**config.mk**
```make
export PLATFORM = asap7
export DESIGN_NAME = multicycle_sequencer
export DESIGN_NICKNAME = d
export VERILOG_FILES = /design/src/rtl/core_pkg.sv /design/src/rtl/ack_watchdog.sv /design/src/rtl/multicycle_sequencer.sv
export SDC_FILE = /design/constraint.sdc
export NUM_CORES = 1
export LEC_CHECK = 0
export ABC_AREA = 1
export BUFFER_PORTS_ARGS = -buffer_cell BUFx2_ASAP7_75t_R
export CORE_ASPECT_RATIO = 1.25
export CORE_UTILIZATION = 30
export CORNER = BC
export CTS_BUF_LIST = BUFx4_ASAP7_75t_R BUFx8_ASAP7_75t_R
export DETAILED_ROUTE_END_ITERATION = 10
export GPL_ROUTABILITY_DRIVEN = 0
export PLACE_DENSITY = 0.53
export REMOVE_ABC_BUFFERS = 1
export SYNTH_ARGS = -nofsm -noshare
export SYNTH_HDL_FRONTEND = slang
export SYNTH_SLANG_ARGS = --single-unit
```
**constraint.sdc**
```tcl
# times in ps, capacitances in fF
create_clock -name clk_i -period 190 [get_ports clk_i]
set_clock_uncertainty 20 [all_clocks]
set_input_delay 38 -clock clk_i [delete_from_list [all_inputs] [get_ports clk_i]]
set_output_delay 38 -clock clk_i [all_outputs]
set_load 1 [all_outputs]
```
**src/rtl/core_pkg.sv**
```systemverilog
// Shared types and constants for the multi-cycle RV32I control path.
// Latency: none (declarations only).
// Backpressure: none (declarations only).
package core_pkg;

    typedef enum logic [2:0] {
        BOOT,
        FETCH,
        DECODE,
        EXECUTE,
        MEM,
        WRITEBACK,
        HALT
    } state_t;

    localparam logic [1:0] CAUSE_NONE     = 2'd0;
    localparam logic [1:0] CAUSE_ILLEGAL  = 2'd1;
    localparam logic [1:0] CAUSE_TIMEOUT  = 2'd2;
    localparam logic [1:0] CAUSE_MISALIGN = 2'd3;

    localparam logic [31:0] INSTR_BYTES = 32'd4;

endpackage

```
**src/rtl/ack_watchdog.sv**
```systemverilog
// Counts consecutive wait cycles without ack and flags the final unanswered one.
// Latency: expired is combinational from the count and the current ack.
// Backpressure: none; an ack on the limit cycle suppresses expired.
module ack_watchdog #(
    parameter int TIMEOUT = 16
) (
    input  logic clk_i,
    input  logic rst_n_i,
    input  logic clear,
    input  logic waiting,
    input  logic ack,
    output logic expired
);

    localparam int CW = (TIMEOUT > 2) ? $clog2(TIMEOUT) : 1;
    localparam logic [CW-1:0] LIMIT = CW'(TIMEOUT - 1);

    logic [CW-1:0] cnt;

    // cnt equals the number of wait cycles already spent before this one
    assign expired = waiting && !ack && (cnt == LIMIT);

    always_ff @(posedge clk_i) begin
        if (!rst_n_i) begin
            cnt <= '0;
        end else if (clear) begin
            cnt <= '0;
        end else if (waiting && !ack && !expired) begin
            cnt <= cnt + CW'(1);
        end
    end

endmodule

```
**src/rtl/multicycle_sequencer.sv**
```systemverilog
// Multi-cycle RV32I control FSM: owns PC and IR, sequences fetch/decode/execute/mem/writeback.
// Latency: 4 cycles per ALU/branch instruction, 5 for load/store, plus one per ack wait cycle.
// Backpressure: imem/dmem req held until ack; watchdog halts the core if an ack never arrives.
module multicycle_sequencer
    import core_pkg::*;
#(
    parameter logic [31:0] RESET_PC = 32'h0000_0000,
    parameter int          TIMEOUT  = 16
) (
    input  logic        clk_i,
    input  logic        rst_n_i,
    output logic        imem_req_o,
    output logic [31:0] imem_addr_o,
    input  logic        imem_ack_i,
    input  logic [31:0] imem_rdata_i,
    output logic [31:0] instr_o,
    input  logic        dec_illegal_i,
    input  logic        dec_mem_rd_i,
    input  logic        dec_mem_wr_i,
    input  logic        dec_reg_wr_i,
    input  logic        dec_jump_i,
    input  logic        br_taken_i,
    input  logic [31:0] target_i,
    output logic [31:0] pc_o,
    output logic        dmem_req_o,
    output logic        dmem_we_o,
    input  logic        dmem_ack_i,
    output logic        alu_en_o,
    output logic        rf_wr_en_o,
    output logic        retire_o,
    output logic        halted_o,
    output logic [1:0]  halt_cause_o
);

    state_t      state_q, state_n;
    logic [31:0] pc_q, pc_n;
    logic [31:0] instr_q, instr_n;
    logic [1:0]  cause_q, cause_n;

    logic wd_clear, wd_waiting, wd_ack, wd_expired;
    logic redirect;

    // Watchdog controls derive from the registered state only, keeping the
    // expired -> next-state path free of combinational loops.
    assign wd_waiting = (state_q == FETCH) || (state_q == MEM);
    assign wd_ack     = (state_q == FETCH) ? imem_ack_i : dmem_ack_i;
    assign wd_clear   = (state_n != state_q) && ((state_n == FETCH) || (state_n == MEM));
    assign redirect   = dec_jump_i || br_taken_i;

    ack_watchdog #(
        .TIMEOUT (TIMEOUT)
    ) u_watchdog (
        .clk_i   (clk_i),
        .rst_n_i (rst_n_i),
        .clear   (wd_clear),
        .waiting (wd_waiting),
        .ack     (wd_ack),
        .expired (wd_expired)
    );

    always_ff @(posedge clk_i) begin
        if (!rst_n_i) begin
            state_q <= BOOT;
            pc_q    <= RESET_PC;
            instr_q <= '0;
            cause_q <= CAUSE_NONE;
        end else begin
            state_q <= state_n;
            pc_q    <= pc_n;
            instr_q <= instr_n;
            cause_q <= cause_n;
        end
    end

    always_comb begin
        state_n    = state_q;
        pc_n       = pc_q;
        instr_n    = instr_q;
        cause_n    = cause_q;
        imem_req_o = 1'b0;
        dmem_req_o = 1'b0;
        dmem_we_o  = 1'b0;
        alu_en_o   = 1'b0;
        rf_wr_en_o = 1'b0;
        retire_o   = 1'b0;

        case (state_q)
            BOOT: begin
                state_n = FETCH;
            end
            FETCH: begin
                imem_req_o = 1'b1;
                if (imem_ack_i) begin
                    instr_n = imem_rdata_i;
                    state_n = DECODE;
                end else if (wd_expired) begin
                    cause_n = CAUSE_TIMEOUT;
                    state_n = HALT;
                end
            end
            DECODE: begin
                if (dec_illegal_i) begin
                    cause_n = CAUSE_ILLEGAL;
                    state_n = HALT;
                end else begin
                    state_n = EXECUTE;
                end
            end
            EXECUTE: begin
                alu_en_o = 1'b1;
                state_n  = (dec_mem_rd_i || dec_mem_wr_i) ? MEM : WRITEBACK;
            end
            MEM: begin
                dmem_req_o = 1'b1;
                dmem_we_o  = dec_mem_wr_i;
                if (dmem_ack_i) begin
                    state_n = WRITEBACK;
                end else if (wd_expired) begin
                    cause_n = CAUSE_TIMEOUT;
                    state_n = HALT;
                end
            end
            WRITEBACK: begin
                // A misaligned redirect must not commit any architectural state
                if (redirect && (target_i[1:0] != 2'b00)) begin
                    cause_n = CAUSE_MISALIGN;
                    state_n = HALT;
                end else begin
                    rf_wr_en_o = dec_reg_wr_i;
                    retire_o   = 1'b1;
                    pc_n       = redirect ? target_i : (pc_q + INSTR_BYTES);
                    state_n    = FETCH;
                end
            end
            HALT: begin
                state_n = HALT;
            end
            default: begin
                state_n = HALT;
            end
        endcase
    end

    assign imem_addr_o  = pc_q;
    assign pc_o         = pc_q;
    assign instr_o      = instr_q;
    assign halted_o     = (state_q == HALT);
    assign halt_cause_o = cause_q;

endmodule

```
After elaboration in Yosys (flattened, before gate mapping)
Cells that the tools add are included.
{ "classes": {"add_sub_neg": 2, "n_eq_ne": 14, "muxes": 23, "bitwise": 2, "n_reduce_logical": 18} }
{ "ops": {"columns": ["cell", "n"], "rows": [
  ["adder 32 x 3 -> 32 bit, second input constant", 1],
  ["two-way mux 32 bit", 1],
  ["one-hot mux 3 bit (6 select lines)", 1],
  ["two-way mux 3 bit", 5],
  ["== test 3 bit, second input constant", 4],
  ["two-way mux 1 bit", 10],
  ["two-way mux 2 bit", 5],
  ["inequality test 2 bit, second input constant", 4],
  ["one-hot mux 2 bit (4 select lines)", 1],
  ["== test 3 x 1 -> 1 bit, second input constant", 2],
  ["== test 3 x 2 -> 1 bit, second input constant", 2],
  ["logical AND 1 bit", 5],
  ["AND reduction 5 bit", 1],
  ["adder 4 x 1 -> 4 bit, second input constant", 1],
  ["== test 4 bit, second input constant", 1],
  ["logical OR 1 bit", 4],
  ["AND reduction 2 bit", 2],
  ["nonzero test 4 bit", 1],
  ["logical NOT 3 bit", 1],
  ["inequality test 3 bit", 1],
  ["logical NOT 1 bit", 2],
  ["inverter 1 bit", 2],
  ["nonzero test 2 bit", 1],
  ["OR reduction 2 bit", 1]
]} }
{ "totals": {"register_bits": 73, "inputBits": 74, "output_inout_bits": 105, "elab_cells": 64} }

Depth between registers and ports, before layout
Gate-level depths: netlist of run 1.
{ "logic_depth": {"depth_word": 12, "depth_mapped": 9, "ltp_nobuf": 9} }

By module
A second synthesis of run 1 with hierarchy kept.
{ "hier_totals": {"hier_cells": 534, "hier_area_um2": 63.408} }
{ "by_module_without_submodules": {"columns": ["mod", "instances", "cells_each", "area_each_um2", "seq_area_each_um2"], "rows": [
  ["multicycle_sequencer", 1, 504, 59.428, 20.120],
  ["ack_watchdog", 1, 30, 3.980, 1.166]
]} }

Least setup slack after synthesis of run 1
No wires, ideal clock.
{ "synth_path": {"path_kind": "register to register", "start": "reg state_q[0]", "end": "reg pc_q[6], in the netlist imem_addr_o[6]", "setup_ps": 15.1, "arrival_time_ps": 179.9, "t_required_ps": 154.9, "setup_slack_ps": -25.0, "path_stages_with_launch": 10, "path_buffers": 1, "period_less_slack_ps": 215.0, "path_cell_list": "DFFHQNx1 -> INVx3 -> NAND2x2 -> NOR2x2 -> NAND2x2 -> NOR2x2 -> BUFx3 -> AO21x1 -> NOR2x1 -> OA21x2"} }
{ "synth_via": {"elab_chain_cells": 2} }
{ "synth_lines": {"columns": ["item", "line_no", "source"], "rows": [
  ["from (decl)", "multicycle_sequencer.sv:35", "state_t state_q, state_n;"],
  ["from (signal assigned)", "multicycle_sequencer.sv:68", "state_q <= state_n;"],
  ["== test 3 bit", "multicycle_sequencer.sv:87", "case (state_q)"],
  ["AND reduction 2 bit (no source line)", null, null],
  ["to (signal assigned)", "multicycle_sequencer.sv:69", "pc_q <= pc_n;"],
  ["to (decl)", "multicycle_sequencer.sv:36", "logic [31:0] pc_q, pc_n;"]
]} }
Every way passes these cells.
A chain may end at the register's enable or synchronous reset.

Final worst setup path of run 1
{ "layout_path": {"start": "reg state_q[0]", "end": "out rf_wr_en_o"} }
{ "layout_via": {"elab_chain_cells": 2} }
{ "layout_lines": {"columns": ["item", "line_no", "source"], "rows": [
  ["== test 3 bit", "multicycle_sequencer.sv:87", null],
  ["two-way mux 1 bit", "multicycle_sequencer.sv:87", null],
  ["to (decl)", "multicycle_sequencer.sv:29", "output logic rf_wr_en_o,"]
]} }
Every way passes these cells.

==> results_dict.tcl, run 1 <==
set metrics [dict create \
    outcome "finished with violations" \
    failed_checks "negative setup slack" \
    ir_drop_mv 5.22 \
    start_kind "register" \
    crit_path_end_kind "output port" \
    drt-initial-drc-count 84 \
    routedWlPerCell_um 1.76 \
    clkSinkCount 73 \
    crit_type "reg -> out" \
    syn_inst 550 \
    power.total_mw 2.48 \
    crit_slowest_cell "DFFHQNx1" \
    start_util 0.307 \
    critPathArrivalTime_ps 182 \
    tritoncts "built" \
    place_area_um2 85.6 \
    whs_ps 3.30 \
    tightest_slew_ps 51.1 \
    final_nets 1050 \
    dieArea_um2 281 \
    ys_ff_latch 73 \
    hold_path_class "in -> reg" \
    fin_crit_sh 1.26 \
    synthToLayoutAreaGrowth_pct 67.4 \
    fill_cells 1027 \
    synth_most_common_cell "INVx1" \
    vias 6291 \
    synth_area_leaders "DFFHQNx1, NAND2x1, INVx1" \
    ys_seq_area_frac 0.326 \
    dr.pass1.iters 3 \
    io_pins 179 \
    synth_top_cell_by_area "DFFHQNx1" \
    h-tree-depth 3 \
    grt_pass1_wl_um 2870 \
    setup_ws_ps -50.3 \
    cpMostUsedCell "BUFx3" \
    crit_path_max_fanout 3 \
    hpwl_um 1330 \
    die_h_um 18.5 \
    setup_violations 90 \
    grt_pass1_vias 6258 \
    cts-root-buf "BUFx4" \
    path_cells "INVx3, NAND2x2, NOR2x2, BUFx3, BUFx6f, AND3x1, BUFx3" \
    synth_commonest_cells "INVx1, NAND2x1, DFFHQNx1" \
    hold_viol 0 \
    track_usage 0.0787 \
    ys.flop_type "DFFHQNx1" \
    power_density_nw_per_um2 22600 \
    die_x_um 15.2 \
    rsz0062_at_grt "true" \
    slowest_delay_ps 45 \
    routed_wl_um 1940 \
    dp_cells 875 \
    total_leakage_power_nw 87.2 \
    drive_gt1_frac 0.642 \
    syn_area_per_cell_um2 0.119 \
    clock_path_buffers 2 \
    viasPerCell 5.72 \
    final_cell_count_no_fill 1100 \
    maxCapViolCount 0 \
    fmax_mhz 4160 \
    max_slew_margin 0.840 \
    coreArea_um2 213 \
    ant_nets 0 \
    num_rows 60 \
    synthArstFlopShare 0 \
    synth_cell_types 32 \
    wl_m3_um 996 \
    antenna_cells 0 \
    synth_top_area_share 0.326 \
    final_area_um2 109 \
    cp_data_required_time_ps 132 \
    fin_crit_ps 240 \
    syn_area_um2 65.3 \
    ys_warn_count 1 \
    ff2ff_setup_slack_ps -42 \
    wl_m4_um 146 \
    grt_max_degree 37 \
    numCtsBuffers 9 \
    drc 0 \
    wl_m2_um 691 \
    insertion_delay_ps 49 \
    path_clk_slew_ps 18 \
    gr-total-overflow 0 \
    portBuffers 178 \
    drv_slew 0 \
]
-- registers in the layout (all words and copies together) (netlist names) --
name and flops:
instr_o 32, imem_addr_o 32, halt_cause_o 2, u_watchdog.cnt 4, state_q 3
-- cell usage in the layout, fill, tap and decap left out, types with 3 or more instances in the layout --
| cell | n |
|---|---|
| INVx3 | 18 |
| DFFHQNx2 | 7 |
| AO21x1 | 9 |
| BUFx2 | 252 |
| AOI21x1 | 33 |
| AND3x1 | 15 |
| BUFx6f | 42 |
| OAI21x1 | 19 |
| NOR2x2 | 9 |
| NAND3x1 | 17 |
| NOR2x1 | 39 |
| AND2x2 | 6 |
| DFFHQNx1 | 66 |
| INVx1 | 61 |
| OA211x2 | 33 |
| BUFx12f | 5 |
| OA21x2 | 17 |
| INVx2 | 19 |
| AO22x2 | 8 |
| AOI22x1 | 17 |
| AND2x4 | 3 |
| NAND2x1 | 68 |
| NAND2x2 | 14 |
| AND4x1 | 3 |
| BUFx4 | 9 |
| BUFx3 | 166 |
| OR2x2 | 5 |
-- per-layer routing --
metal,vias to the layer above,track usage,part of all wire
M1,2598,-,-
M2,3271,0.159,0.36
M3,317,0.168,0.51
M4,105,0.0194,0.075
M5,0,0.0366,0.054
M6,0,0,0
M7,-,0,0
-- worst paths after layout --
| check | start | endpoint | depth (start not counted) |
|---|---|---|---|
| setup / recovery | state_q[0] | rf_wr_en_o | 7 |
| hold / removal | rst_n_i | imem_addr_o[4] | 3 |
| setup reg to reg | state_q[0] | u_watchdog.cnt[1] | 12 |
| hold reg to reg | halt_cause_o[1] | halt_cause_o[1] | 1 |
-- cell families (layout without fill, tap and decap cells) --
kind of cell / count (synthesis) / count (layout) / share of synthesized area
buffers and inverters: 152 / 580 / 0.135
and+or+nand+nor: 183 / 185 / 0.280
DFF: 73 / 73 / 0.326
AOI/OAI and AO/OA: 139 / 139 / 0.251
xor gates and xnor gates: 3 / 3 / 0.00736
-- worst max-delay path: cells and delay by family, from the launching register on --
kind | cells | cell delay (ps)
buf+inv | 4 | 51
flops | 1 | 45
simple gates | 3 | 37
-- repair_timing --
action / CTS / global route
endpoints found under the hold margin: 63 / 3
hold buffers: 111 / 3
resized for setup: 92 / 84
pin swaps: 23 / 48
gates cloned: 5 / 11
endpoints found under the setup margin: 121 / 125
setup buffers: 55 / 34
-- where the power goes --
part / switching [mW] / internal [mW]
clock: 0.222 / 0.150
sequential: 0.0778 / 0.760
combinational: 0.531 / 0.735
-- metrics by stage --
stage	worst slack, ps	util	setup TNS (ps)
floorplan	-169	-	-8193
global placement	-13.5	0.402	-586
detailed placement	-16.7	0.402	-713
CTS	-52.1	0.488	-1754
global route	-56.6	0.515	-2897
finish	-50.3	0.515	-2321
-- final cells by class --
type                            instances  area (µm²)  area share
Timing Repair Buffer                  469        41.3       0.378
Multi-Input combinational cell        327        36.7       0.336
Sequential cell                        73        21.4       0.196
Inverter                               96        4.99      0.0456
Tap cell                              120        3.50      0.0320
Clock buffer                           10        1.09      0.0100
Clock inverter                          5       0.379     0.00347
Power figures use the tool's default switching activity.
==> run 2, diff against run 1 <==
- PLACE_DENSITY: 0.53 -> 0.63
==> results_dict.tcl, run 2 (same netlist as run 1, synthesis figures left out) <==
set metrics [dict create \
    fmax_mhz 4290 \
    drv_slew 0 \
    outcome "finished with violations" \
    drc 0 \
    crit_end "halted_o" \
    cts-root-buf "BUFx4" \
    r2r-start "state_q[0]" \
    grt_max_degree 32 \
    cp_num_buf_inv 5 \
    final_common_cell "BUFx2" \
    critPathArrivalTime_ps 175 \
    fin_crit_sh 1.23 \
    setup_ws_ps -42.9 \
    coreArea_um2 213 \
    ant_nets 0 \
    portBuffers 178 \
    crit_type "reg -> out" \
    tightest_slew_ps 51.7 \
    power_density_nw_per_um2 22300 \
    vias 6286 \
    crit_start "state_q[1]" \
    final_nets 1030 \
    viasPerCell 5.81 \
    drt-initial-drc-count 65 \
    fin_crit_ps 233 \
    start_util 0.307 \
    ff2ff_setup_slack_ps -30 \
    hpwl_um 1290 \
    total_leakage_power_nw 83.2 \
    finalSetupTns_ps -1799 \
    io_pins 179 \
    gr-total-overflow 0 \
    hold_viol 0 \
    rsz0062_at_grt "true" \
    utilization 0.503 \
    crit_family "buffers and inverters" \
    final_cell_mix "BUFx2, BUFx3, NAND2x1, DFFHQNx1, INVx1" \
    h-tree-depth 3 \
    drive_gt1_frac 0.636 \
    r2r_end "u_watchdog.cnt[1]" \
    path_clk_slew_ps 19 \
    clock_path_buffers 2 \
    crit_path_end_kind "output port" \
    routed_wl_um 1840 \
    hold_path_class "in -> reg" \
    dr.pass1.iters 4 \
    slowest_delay_ps 47 \
    start_kind "register" \
    die_x_um 15.2 \
    r2r_cells 11 \
    cp.depth 7 \
    failed_checks "negative setup slack" \
    grt_pass1_vias 6034 \
    synthToLayoutAreaGrowth_pct 63.5 \
    maxCapViolCount 0 \
    die_h_um 18.5 \
    max_slew_margin 0.839 \
    cpMostUsedCell "BUFx3" \
    crit_path_max_fanout 4 \
    antenna_cells 0 \
    numCtsBuffers 9 \
    crit_slowest_cell "DFFHQNx1" \
    num_rows 60 \
    tritoncts "built" \
    clkSinkCount 73 \
    setup_violations 94 \
    dieArea_um2 281 \
    ir_drop_mv 5.56 \
    routedWlPerCell_um 1.70 \
    grt_pass1_wl_um 2800 \
    path_cells "BUFx3, INVx2, BUFx3, NAND2x2, BUFx3, NOR2x1, BUFx3" \
    cp_data_required_time_ps 132 \
    insertion_delay_ps 49 \
    track_usage 0.0779 \
]
==> run 2: cell types whose count changed in the layout (fill, tap and decap cells not counted), moves of 3 or more <==
cell and delta:
INVx3 +4, NAND2x2 -3, BUFx6f -13, BUFx3 +6, INVx4 +3, BUFx2 -11
INVx2 -4
==> run 2: worst reg2reg max path: stages (launching register included) <==
cell and delay [ps]:
DFFHQNx1 46, INVx3 9, NAND2x2 11, BUFx3 15
BUFx6f 12, NOR2x2 12, NAND2x2 14, OAI21x1 14
NAND2x1 19, NOR2x1 11, XOR2x2 21, AOI21x1 9
==> run 2: layout make-up <==
cell class / count / area, µm²
inverters: 96 / 5.09
multi-input cells: 326 / 36.6
repair buffers: 450 / 38.7
clock inverters: 6 / 0.510
fillers: 1073 / 106
flip-flops and latches: 73 / 21.4
well taps: 120 / 3.50
clock buffers: 10 / 1.09
==> run 2: worst min path at each step <==
stage	startpoint	endpoint	slack [ps]	cells after the start
finish	rst_n_i	instr_o[30]	2	2
floorplan	halt_cause_o[1]	halt_cause_o[1]	15	1
global route	rst_n_i	instr_o[30]	0.3	2
global placement	halt_cause_o[1]	halt_cause_o[1]	17	1
CTS	rst_n_i	instr_o[30]	1	2
detailed placement	halt_cause_o[1]	halt_cause_o[1]	16	1
==> run 2: per-stage QoR <==
stage | instances | worst slack (ps) | area, µm² | total power [mW] | hold WS (ps)
finish | 1081 | -42.9 | 107 | 2.39 | 1.76
global route | 1081 | -49.7 | 107 | 2.46 | 0.345
CTS | 1058 | -45.5 | 102 | 2.30 | 1.27
detailed placement | 883 | -18.3 | 86.0 | 1.75 | 16.5
global placement | 883 | -16.8 | 86.0 | 1.75 | 16.6
floorplan | 494 | -169 | 60.9 | 1.44 | 15.1
==> run 2: repair_timing <==
action / 4_1_cts / 5_1_grt
hold buffers: 114 / 0
resized for setup: 93 / 85
pin swaps: 16 / 40
endpoints found under the setup margin: 100 / 129
setup buffers: 43 / 23
endpoints found under the hold margin: 63 / 0
gates cloned: 2 / 4
==> run 2: routing by layer <==
metal / GRT usage / vias up / wire, µm
M7: 0 / - / 0
M6: 0 / 0 / 0
M5: 0.0344 / 0 / 111
M4: 0.0210 / 124 / 143
M3: 0.165 / 349 / 947
M2: 0.159 / 3257 / 635
M1: - / 2556 / -
==> run 2: where the power goes <==
| group | leakage, nW | internal, mW | total [mW] | switching [mW] |
|---|---|---|---|---|
| logic | 69.8 | 0.656 | 1.16 | 0.502 |
| registers | 12.2 | 0.759 | 0.834 | 0.0749 |
| clock network | 1.21 | 0.156 | 0.394 | 0.238 |
| total | 83.2 | 1.57 | 2.39 | 0.815 |
==> run 3, diff against run 2 <==
- PLACE_DENSITY: 0.63 -> 0.62
- clock period: 190 -> 250 ps (I/O delays scaled with it)
==> results_dict.tcl, run 3 (same netlist as run 1, synthesis figures left out) <==
set metrics [dict create \
    hold_viol 0 \
    tightest_slew_ps 92.2 \
    dieArea_um2 281 \
    total_leakage_power_nw 53.5 \
    pwr-share-comb 0.402 \
    final_cell_mix "BUFx2, INVx1, NAND2x1, DFFHQNx1, NOR2x1" \
    dr.pass1.iters 4 \
    power_switching_uw 540 \
    drive_gt1_frac 0.476 \
    ff2ff_setup_slack_ps 14 \
    rsz0062_at_grt "false" \
    slowest_delay_ps 53 \
    insertion_delay_ps 48 \
    h-tree-depth 3 \
    swShare 0.344 \
    gr-total-overflow 0 \
    drv_slew 0 \
    start_util 0.307 \
    crit_path_end_kind "output port" \
    final_common_cell "BUFx2" \
    crit_type "reg -> out" \
    finalSetupTns_ps 0 \
    outcome "completed" \
    routedWlPerCell_um 1.79 \
    dp_cells 808 \
    place_area_um2 78.9 \
    grt_pass1_wl_um 2490 \
    die_h_um 18.5 \
    ant_nets 0 \
    numCtsBuffers 9 \
    tritoncts "built" \
    dp_slack_ps 4.46 \
    final_nets 833 \
    setup_ws_ps 6.75 \
    io_pins 179 \
    cp_data_required_time_ps 180 \
    hold_path_class "in -> reg" \
    start_kind "register" \
    ir_drop_mv 3.32 \
    coreArea_um2 213 \
    power_density_nw_per_um2 18400 \
    hpwl_um 1200 \
    setup_violations 0 \
    grt_pass1_vias 5104 \
    clockPowerShare 0.189 \
    track_usage 0.0687 \
    fin_crit_sh 0.973 \
    critPathArrivalTime_ps 173 \
    routed_wl_um 1590 \
    final_area_um2 85.1 \
    drt-initial-drc-count 73 \
    path_clk_slew_ps 17 \
    clkSinkCount 73 \
    grt_max_degree 47 \
    vias 5306 \
    portBuffers 178 \
    viasPerCell 6.00 \
    drc 0 \
    maxCapViolCount 0 \
    clock_path_buffers 2 \
    die_x_um 15.2 \
    max_slew_margin 0.712 \
    crit_path_max_fanout 4 \
    p_int_mw 1.03 \
    crit_slowest_cell "DFFHQNx2" \
    path_cells "INVx3, AND3x2, AND2x2, BUFx2" \
    fin_crit_ps 243 \
    num_rows 60 \
    seq_power_share 0.410 \
    fmax_mhz 4110 \
    cts-root-buf "BUFx4" \
    final_cell_count_no_fill 884 \
    synthToLayoutAreaGrowth_pct 30.3 \
    antenna_cells 0 \
]
run 3: changes by cell type in the layout (fill, tap and decap cells not counted), moves of 6 or more:
cell / change
AO22x1: +8
BUFx3: -149
BUFx6f: -27
AO22x2: -8
INVx1: +29
INVx3: -19
INVx2: -8
BUFx2: -13
BUFx12f: -6
run 3: power groups by stage:
stage / clock network, mW / logic (mW) / registers, mW
after floorplan: 0 / 0.434 / 0.657
after global placement: 0 / 0.577 / 0.662
after detailed placement: 0 / 0.576 / 0.663
after CTS: 0.303 / 0.629 / 0.644
after global routing: 0.314 / 0.664 / 0.647
final: 0.296 / 0.631 / 0.643
run 3: critical path, delay by kind of cell, from the launching register on:
| kind | cells | cell delay (ps) |
|---|---|---|
| buffers and inverters | 2 | 27 |
| and+or+nand+nor | 2 | 45 |
| DFF | 1 | 53 |
run 3: final timing paths:
path,startpoint,endpoint,cells past startpoint
worst max-delay path,state_q[2],dmem_we_o,4
worst min-delay path,target_i[2],imem_addr_o[2],3
worst max register to register,state_q[0],imem_addr_o[8],9
worst min register to register,halt_cause_o[1],halt_cause_o[1],1
run 3: through the flow:
stage                     utilization  power, mW  hold WS [ps]
final                           0.400       1.57          2.98
after detailed placement        0.371       1.24          17.8
after global routing            0.400       1.63          1.28
after CTS                       0.401       1.58         0.829
after global placement          0.371       1.24          17.3
after floorplan                     -       1.09          15.1
run 3: final cells by class:
| cell class | instances | area [µm²] |
|---|---|---|
| fill | 1105 | 127 |
| multi-input combinational | 325 | 35.3 |
| sequential | 73 | 21.3 |
| timing repair buffer | 254 | 19.0 |
| inverter | 96 | 4.37 |
| tap | 120 | 3.50 |
| clock buffer | 13 | 1.40 |
| clock inverter | 3 | 0.190 |
run 3: repair_timing:
item	4_1_cts	5_1_grt
setup endpoints to repair	3	3
setup buffers	9	1
gates resized for setup	5	3
cloned	1	0
hold endpoints to repair	50	0
pin swaps	2	2
hold buffers	50	0
run 3: layer usage:
metal / wire length [µm] / share of wire / global-route usage / vias to the layer above
M3: 726 / 0.46 / 0.130 / 265
M7: 0 / 0 / 0 / -
M4: 138 / 0.087 / 0.0247 / 105
M2: 637 / 0.40 / 0.154 / 2773
M1: - / - / - / 2163
M6: 0 / 0 / 0 / 0
M5: 83 / 0.052 / 0.0290 / 0
